--- src/rtl/mips_core_pkg.sv ---
// rtl/mips_core_pkg.sv - shared core types: branch outcome plus BTB entry, state and counter constants
`ifndef ADDR_WIDTH
`define ADDR_WIDTH 32
`endif

package mips_core_pkg;

    typedef enum logic {
        NOT_TAKEN = 1'b0,
        TAKEN     = 1'b1
    } BranchOutcome;

    typedef enum logic {
        BTB_CLEAR = 1'b0,
        BTB_READY = 1'b1
    } BtbState;

    localparam logic [1:0] BTB_CTR_WEAK_TAKEN   = 2'b10;
    localparam logic [1:0] BTB_CTR_STRONG_TAKEN = 2'b11;

    // Tag is held zero-extended to full address width so the type is
    // independent of the entry count.
    typedef struct packed {
        logic                   valid;
        logic [`ADDR_WIDTH-1:0] tag;
        logic [`ADDR_WIDTH-1:0] target;
        logic [1:0]             ctr;
    } BtbEntry;

endpackage

--- src/rtl/branch_target_buffer_if.sv ---
// rtl/branch_target_buffer_if.sv - fetch lookup, EX update, flush and statistics bundle for the BTB
interface branch_target_buffer_if #(
    parameter int ADDR_W = `ADDR_WIDTH,
    parameter int STAT_W = 32
);
    import mips_core_pkg::*;

    logic              i_lookup_valid;
    logic [ADDR_W-1:0] i_lookup_pc;
    logic              o_hit;
    logic [ADDR_W-1:0] o_target;
    BranchOutcome      o_prediction;

    logic              i_upd_valid;
    logic [ADDR_W-1:0] i_upd_pc;
    logic [ADDR_W-1:0] i_upd_target;
    BranchOutcome      i_upd_outcome;
    logic              i_upd_is_jump;

    logic              i_flush_req;
    logic              o_busy;
    logic [STAT_W-1:0] o_lookup_count;
    logic [STAT_W-1:0] o_hit_count;

    modport master (
        output i_lookup_valid, i_lookup_pc,
        output i_upd_valid, i_upd_pc, i_upd_target, i_upd_outcome, i_upd_is_jump,
        output i_flush_req,
        input  o_hit, o_target, o_prediction, o_busy, o_lookup_count, o_hit_count
    );

    modport slave (
        input  i_lookup_valid, i_lookup_pc,
        input  i_upd_valid, i_upd_pc, i_upd_target, i_upd_outcome, i_upd_is_jump,
        input  i_flush_req,
        output o_hit, o_target, o_prediction, o_busy, o_lookup_count, o_hit_count
    );
endinterface

--- src/rtl/branch_target_buffer_sat_counter.sv ---
// rtl/branch_target_buffer_sat_counter.sv - next 2-bit direction counter for a BTB write
module btb_sat_counter
    import mips_core_pkg::*;
(
    input  logic         hit,
    input  logic         is_jump,
    input  BranchOutcome outcome,
    input  logic [1:0]   ctr,
    output logic [1:0]   ctr_next
);

    // Jumps pin the counter strong-taken, fresh allocations start weak-taken,
    // hits on conditional branches move one step and saturate.
    always_comb begin
        ctr_next = ctr;
        if (is_jump) begin
            ctr_next = BTB_CTR_STRONG_TAKEN;
        end else if (!hit) begin
            ctr_next = BTB_CTR_WEAK_TAKEN;
        end else if (outcome == TAKEN) begin
            if (ctr != 2'b11) ctr_next = ctr + 2'b01;
        end else begin
            if (ctr != 2'b00) ctr_next = ctr - 2'b01;
        end
    end

endmodule

--- src/rtl/branch_target_buffer.sv ---
// rtl/branch_target_buffer.sv - direct-mapped tagged BTB with invalidate walk and hit statistics
module branch_target_buffer
    import mips_core_pkg::*;
#(
    parameter int ENTRIES = 64,
    parameter int ADDR_W  = `ADDR_WIDTH,
    parameter int STAT_W  = 32
) (
    input logic clk,
    input logic rst,
    branch_target_buffer_if.slave bus
);

    localparam int IW = $clog2(ENTRIES);

    BtbState             state_q, state_d;
    logic [IW-1:0]       clr_idx_q, clr_idx_d;
    logic [ENTRIES-1:0]  valid_q, valid_d;
    logic [STAT_W-1:0]   lookup_cnt_q, lookup_cnt_d;
    logic [STAT_W-1:0]   hit_cnt_q, hit_cnt_d;

    // Payload storage carries no reset so it can map onto RAM.
    logic [ADDR_W-1:0]   tag_mem    [ENTRIES];
    logic [ADDR_W-1:0]   target_mem [ENTRIES];
    logic [1:0]          ctr_mem    [ENTRIES];

    logic                busy;
    logic [IW-1:0]       lk_idx, up_idx;
    logic [ADDR_W-1:0]   lk_tag, up_tag;
    BtbEntry             rd_entry;
    BtbEntry             wr_entry;
    logic                lk_hit, up_hit, upd_accept;
    logic                wr_en, wr_target_en;
    logic [1:0]          ctr_next;
    logic                pc_low_unused;

    assign busy   = (state_q == BTB_CLEAR);
    assign lk_idx = bus.i_lookup_pc[IW+1:2];
    assign up_idx = bus.i_upd_pc[IW+1:2];
    assign lk_tag = ADDR_W'(bus.i_lookup_pc[ADDR_W-1:IW+2]);
    assign up_tag = ADDR_W'(bus.i_upd_pc[ADDR_W-1:IW+2]);
    assign pc_low_unused = ^{bus.i_lookup_pc[1:0], bus.i_upd_pc[1:0]};

    // Lookup port: zero-latency read of the indexed entry, no bypass from the update port.
    always_comb begin
        rd_entry.valid  = valid_q[lk_idx];
        rd_entry.tag    = tag_mem[lk_idx];
        rd_entry.target = target_mem[lk_idx];
        rd_entry.ctr    = ctr_mem[lk_idx];
        lk_hit = bus.i_lookup_valid & ~busy & rd_entry.valid & (rd_entry.tag == lk_tag);
    end

    assign bus.o_hit          = lk_hit;
    assign bus.o_target       = lk_hit ? rd_entry.target : '0;
    assign bus.o_prediction   = (lk_hit && rd_entry.ctr[1]) ? TAKEN : NOT_TAKEN;
    assign bus.o_busy         = busy;
    assign bus.o_lookup_count = lookup_cnt_q;
    assign bus.o_hit_count    = hit_cnt_q;

    assign up_hit     = valid_q[up_idx] & (tag_mem[up_idx] == up_tag);
    assign upd_accept = bus.i_upd_valid & ~busy & ~bus.i_flush_req;

    btb_sat_counter u_sat_counter (
        .hit      (up_hit),
        .is_jump  (bus.i_upd_is_jump),
        .outcome  (bus.i_upd_outcome),
        .ctr      (ctr_mem[up_idx]),
        .ctr_next (ctr_next)
    );

    // Update decision: train on hit, allocate on taken/jump miss, ignore not-taken miss.
    always_comb begin
        wr_en           = 1'b0;
        wr_target_en    = 1'b0;
        wr_entry.valid  = 1'b1;
        wr_entry.tag    = up_tag;
        wr_entry.target = bus.i_upd_target;
        wr_entry.ctr    = ctr_next;
        if (upd_accept) begin
            if (up_hit) begin
                wr_en        = 1'b1;
                wr_target_en = bus.i_upd_is_jump | (bus.i_upd_outcome == TAKEN);
            end else if (bus.i_upd_is_jump || bus.i_upd_outcome == TAKEN) begin
                wr_en        = 1'b1;
                wr_target_en = 1'b1;
            end
        end
    end

    // Payload write port.
    always_ff @(posedge clk) begin
        if (wr_en) begin
            tag_mem[up_idx] <= wr_entry.tag;
            ctr_mem[up_idx] <= wr_entry.ctr;
            if (wr_target_en) target_mem[up_idx] <= wr_entry.target;
        end
    end

    // Walk/ready FSM plus valid-bit maintenance.
    always_comb begin
        state_d   = state_q;
        clr_idx_d = clr_idx_q;
        valid_d   = valid_q;
        case (state_q)
            BTB_CLEAR: begin
                valid_d[clr_idx_q] = 1'b0;
                if (bus.i_flush_req) begin
                    clr_idx_d = '0;
                end else if (clr_idx_q == IW'(ENTRIES - 1)) begin
                    state_d   = BTB_READY;
                    clr_idx_d = '0;
                end else begin
                    clr_idx_d = clr_idx_q + IW'(1);
                end
            end
            BTB_READY: begin
                if (bus.i_flush_req) begin
                    state_d   = BTB_CLEAR;
                    clr_idx_d = '0;
                end else if (wr_en) begin
                    valid_d[up_idx] = wr_entry.valid;
                end
            end
            default: begin
                state_d   = BTB_CLEAR;
                clr_idx_d = '0;
            end
        endcase
    end

    // Saturating statistics; only reset clears them.
    always_comb begin
        lookup_cnt_d = lookup_cnt_q;
        hit_cnt_d    = hit_cnt_q;
        if (bus.i_lookup_valid && !busy && !(&lookup_cnt_q)) lookup_cnt_d = lookup_cnt_q + STAT_W'(1);
        if (lk_hit && !(&hit_cnt_q)) hit_cnt_d = hit_cnt_q + STAT_W'(1);
    end

    // State registers.
    always_ff @(posedge clk or posedge rst) begin
        if (rst) begin
            state_q      <= BTB_CLEAR;
            clr_idx_q    <= '0;
            valid_q      <= '0;
            lookup_cnt_q <= '0;
            hit_cnt_q    <= '0;
        end else begin
            state_q      <= state_d;
            clr_idx_q    <= clr_idx_d;
            valid_q      <= valid_d;
            lookup_cnt_q <= lookup_cnt_d;
            hit_cnt_q    <= hit_cnt_d;
        end
    end

endmodule

--- src/flat_wrapper.sv ---
// flat-port wrapper written by rule: the top's interface ports become plain ports
module branch_target_buffer_flat import mips_core_pkg::*;
#(
    parameter int ENTRIES = 64,
    parameter int ADDR_W  = `ADDR_WIDTH,
    parameter int STAT_W  = 32
)
  (clk, rst, bus_i_lookup_valid, bus_i_lookup_pc, bus_i_upd_valid, bus_i_upd_pc, bus_i_upd_target, bus_i_upd_outcome, bus_i_upd_is_jump, bus_i_flush_req, bus_o_hit, bus_o_target, bus_o_prediction, bus_o_busy, bus_o_lookup_count, bus_o_hit_count);
  branch_target_buffer_if #(.ADDR_W(ADDR_W), .STAT_W(STAT_W)) bus_i ();
  input logic clk;
  input logic rst;
  input wire logic [$bits(bus_i.i_lookup_valid)-1:0] bus_i_lookup_valid;
  input wire logic [$bits(bus_i.i_lookup_pc)-1:0] bus_i_lookup_pc;
  input wire logic [$bits(bus_i.i_upd_valid)-1:0] bus_i_upd_valid;
  input wire logic [$bits(bus_i.i_upd_pc)-1:0] bus_i_upd_pc;
  input wire logic [$bits(bus_i.i_upd_target)-1:0] bus_i_upd_target;
  input wire logic [$bits(bus_i.i_upd_outcome)-1:0] bus_i_upd_outcome;
  input wire logic [$bits(bus_i.i_upd_is_jump)-1:0] bus_i_upd_is_jump;
  input wire logic [$bits(bus_i.i_flush_req)-1:0] bus_i_flush_req;
  output wire logic [$bits(bus_i.o_hit)-1:0] bus_o_hit;
  output wire logic [$bits(bus_i.o_target)-1:0] bus_o_target;
  output wire logic [$bits(bus_i.o_prediction)-1:0] bus_o_prediction;
  output wire logic [$bits(bus_i.o_busy)-1:0] bus_o_busy;
  output wire logic [$bits(bus_i.o_lookup_count)-1:0] bus_o_lookup_count;
  output wire logic [$bits(bus_i.o_hit_count)-1:0] bus_o_hit_count;
  assign bus_i.i_lookup_valid = bus_i_lookup_valid;
  assign bus_i.i_lookup_pc = bus_i_lookup_pc;
  assign bus_i.i_upd_valid = bus_i_upd_valid;
  assign bus_i.i_upd_pc = bus_i_upd_pc;
  assign bus_i.i_upd_target = bus_i_upd_target;
  assign bus_i.i_upd_outcome = bus_i_upd_outcome;
  assign bus_i.i_upd_is_jump = bus_i_upd_is_jump;
  assign bus_i.i_flush_req = bus_i_flush_req;
  assign bus_o_hit = bus_i.o_hit;
  assign bus_o_target = bus_i.o_target;
  assign bus_o_prediction = bus_i.o_prediction;
  assign bus_o_busy = bus_i.o_busy;
  assign bus_o_lookup_count = bus_i.o_lookup_count;
  assign bus_o_hit_count = bus_i.o_hit_count;
  branch_target_buffer #(.ENTRIES(ENTRIES), .ADDR_W(ADDR_W), .STAT_W(STAT_W)) u_core (.clk(clk), .rst(rst), .bus(bus_i));
endmodule
--- config.mk ---
export PLATFORM = ihp-sg13g2
export DESIGN_NAME = branch_target_buffer_flat
export DESIGN_NICKNAME = d
export VERILOG_FILES = /design/src/rtl/mips_core_pkg.sv /design/src/rtl/branch_target_buffer_if.sv /design/src/rtl/branch_target_buffer_sat_counter.sv /design/src/rtl/branch_target_buffer.sv /design/src/flat_wrapper.sv
export SDC_FILE = /design/constraint.sdc
export NUM_CORES = 2
export LEC_CHECK = 0
export BUFFER_PORTS_ARGS = -buffer_cell sg13g2_buf_2
export CORE_MARGIN = 24
export CORE_UTILIZATION = 50
export CTS_CLUSTER_SIZE = 5
export DETAILED_ROUTE_END_ITERATION = 12
export HOLD_SLACK_MARGIN = 0.05
export PLACE_DENSITY = 0.73
export SLEW_MARGIN = 20
export SYNTH_ARGS = -nofsm -noshare
export SYNTH_HDL_FRONTEND = slang
export SYNTH_MEMORY_MAX_BITS = 65536
export SYNTH_SLANG_ARGS = --single-unit
--- constraint.sdc ---
create_clock -name clk -period 5.2 [get_ports clk]
set_input_delay 1.56 -clock clk [delete_from_list [all_inputs] [get_ports clk]]
set_output_delay 1.56 -clock clk [all_outputs]
set_load 0.05 [all_outputs]
==> metrics.cfg <==
[global_routing]
grt_antenna_before_repair = 37
grt_overflow = 0
grt_max_degree = 17
grt_use_total_pct = 14.3
grt_pass1_vias = 132000
grt_pass1_wl_microns = 1250000

[sta]
fanout_violations = 6
fin_ws_ps = -807
slew_headroom_pct = 56.5
fin_crit_sh_pct = 116
hold_viol = 0
setup_viol = 34
max_freq_mhz = 166
skew_ps = 22.9
rsz0062_at_grt = true
maxSlewViolCount = 0
worst_slew_pin_slew_ps = 1090
fin_crit_ps = 6010

[route]
avgRoutedWirePerCell_microns = 48.2
dr.pass1.iters = 5
drt_iter0_drc = 9739
routed-via-count = 130000
finalWirelength_microns = 909000
viasPerCell = 6.88
drc = 0
drtAntennaViolNets = 0

[cts]
clock_latency_ps = 580
root_buffer = buf_16
path_clk_slew_ps = 20
clock_path_buffers = 5
cts.sink_count = 3847
htreeDepth = 7
hold_buffers = 0
cts-buffers-inserted = 967
tritoncts = built

[synthesis]
synth_top_area_share_pct = 53.3
synthCells = 13000
synth_area_leaders = dfrbpq_1, mux2_1, mux4_1
synth_top_flop_cell = dfrbpq_1
synth.avg_cell_area_sq_um = 27.2
ys_types = 37
syn_area_sq_um = 353000
yosysSeqAreaShare_pct = 53.3
ys_ff_latch = 3847
synth_top_area_cell = dfrbpq_1
yosys_warnings = 1

[cells_and_area]
layout-drive-gt1-share_pct = 12.4
fillers = 30500
layout_commonest_cell = mux2_1
syn_to_final_growth_pct = 24.1
mostFrequentLayoutCells = mux2_1, dfrbpq_1, tiehi, buf_1, mux4_1
nets = 19000
instances_no_fill = 18900

[pwr]
power.share.combinational_pct = 4.0
switchingPower_w = 0.0130
ir_worst_vdd_v = 0.00493
clkPwrFrac_pct = 46.8
p_int_w = 0.0687
power_per_cell_area_nw_per_um2 = 186
sw_frac_of_total_pct = 15.9
total_leakage_power_nw = 20300
seq_power_share_pct = 49.2

[floorplan]
core_sq_um = 702000
dieWidth_microns = 889
dieArea_sq_um = 790000
taps = 0
die_h_microns = 889
start_util_pct = 50.3
rows = 221
io_pins = 202

[worst_setup_path]
path_class = in -> out
worstPathRequired_ps = 3640
crit_arrival_ps = 4450
crit_fanout = 8
crit_path_start_kind = input pin
cp-end-kind = primary output

[placed_design]
gp_congestion = 0.542
place_inst = 17900
port_buffers = 197
hpwlAfterDp_microns = 678000
post-place-ws_ps = -1070

[worst_hold_path]
hp-class = reg -> reg

[outcome]
violations = fanout limit, setup timing
run_status = finished with violations

[run]
maxCapViolCount = 0

[metrics by stage]
step	area (sq um)	total power (W)	util [%]	hold WS (ps)	setup TNS, ps
3_3_place_gp	393000	0.0436	56.0	277	-457210
2_1_floorplan	381000	0.0428	-	272	-102
5_1_grt	439000	0.0830	62.5	302	-31210
3_5_place_dp	393000	0.0436	56.0	280	-508070
6_report	439000	0.0817	62.5	287	-25820
4_1_cts	438000	0.0815	62.4	289	-27190
[cells by family (layout without fill, tap and decap cells)]
logic type | count (synthesis) | count (layout) | synth area share [%]
simple gates | 861 | 861 | 2.26
other cells | 1 | 3730 | 0.00205
compound gates | 1109 | 1109 | 3.43
buf+inv | 1701 | 3856 | 5.84
xor+xnor | 113 | 113 | 0.464
mux | 5351 | 5351 | 34.7
flops | 3847 | 3847 | 53.3
[critical path, cell delays in order]
cell	delay [ps]
buf_2	100
buf_1	330
buf_4	300
nand2_1	100
o21ai_1	80
mux4_1	200
xnor2_1	180
buf_2	140
nand4_1	190
buf_4	160
or4_1	290
buf_8	120
or2_1	160
buf_16	110
buf_16	90
buf_16	80
nor2b_2	100
buf_8	120
[power by group through the flow]
stage / logic (W) / registers, W / clock network (W)
floorplan: 0.00231 / 0.0405 / 0
global placement: 0.00310 / 0.0405 / 0
detailed placement: 0.00311 / 0.0405 / 0
CTS: 0.00313 / 0.0402 / 0.0381
global route: 0.00339 / 0.0402 / 0.0393
finish: 0.00324 / 0.0402 / 0.0382
[Yosys cell counts (all sizes together), types with 20 or more instances]
cell type and instances:
nor3 97, and4 20, inv 78, o21ai 232, xor2 40, a21oi 242, a22oi 356, mux2 4072
dfrbpq 3847, a21o 60, a221oi 219, buf 1623, nand4 47, nand3 46, nor2b 42, nor4 27
nor2 191, nand2b 60, mux4 1279, and2 91, xnor2 73, nand2 205
[routing by layer]
layer	vias up	GRT usage (%)	routed length [microns]
Metal3	5308	23.5	409000
Metal5	-	0.133	3960
Metal1	61500	-	-
Metal4	253	1.42	55200
Metal2	62700	33.0	441000
[final timing paths]
| kind | from | to | slack [ps] | cells past startpoint |
|---|---|---|---|---|
| min in group asynchronous | rst | u_core.state_q | 1450 | 2 |
| worst max-delay path | bus_i_lookup_pc[6] | bus_o_target[8] | -810 | 18 |
| max in group asynchronous | rst | u_core.bus.o_lookup_count[15] | 2840 | 6 |
| worst max register to register | u_core.tag_mem[11][17] | u_core.bus.o_hit_count[4] | 1780 | 17 |
| worst min-delay path | u_core.bus.o_lookup_count[28] | u_core.bus.o_lookup_count[28] | 290 | 1 |
| worst min register to register | u_core.bus.o_lookup_count[28] | u_core.bus.o_lookup_count[28] | 290 | 1 |
[state kept, by name (all words and copies together), names as in the netlist]
register / cells
u_core.clr_idx_q: 6
u_core.bus.o_hit_count: 32
u_core.tag_mem: 1536
u_core.target_mem: 2048
u_core.bus.o_lookup_count: 32
u_core.ctr_mem: 128
u_core.valid_q: 64
u_core.state_q: 1
[layout make-up]
type | count | area [sq um] | area share (%)
inverters | 78 | 441 | 0.101
flip-flops and latches | 3847 | 188000 | 43.0
repair buffers | 2808 | 34200 | 7.80
tie cells | 3712 | 26900 | 6.14
clock buffers | 970 | 44000 | 10.0
diodes | 18 | 98.0 | 0.0223
multi-input cells | 7434 | 145000 | 32.9
[timing repair]
item / in CTS / in global routing
gates resized for setup: 115 / 3
setup buffers: 6 / 3
endpoints found under the setup margin: 34 / 34
pin swaps: 11 / 5
Power figures use the tool's default switching activity.
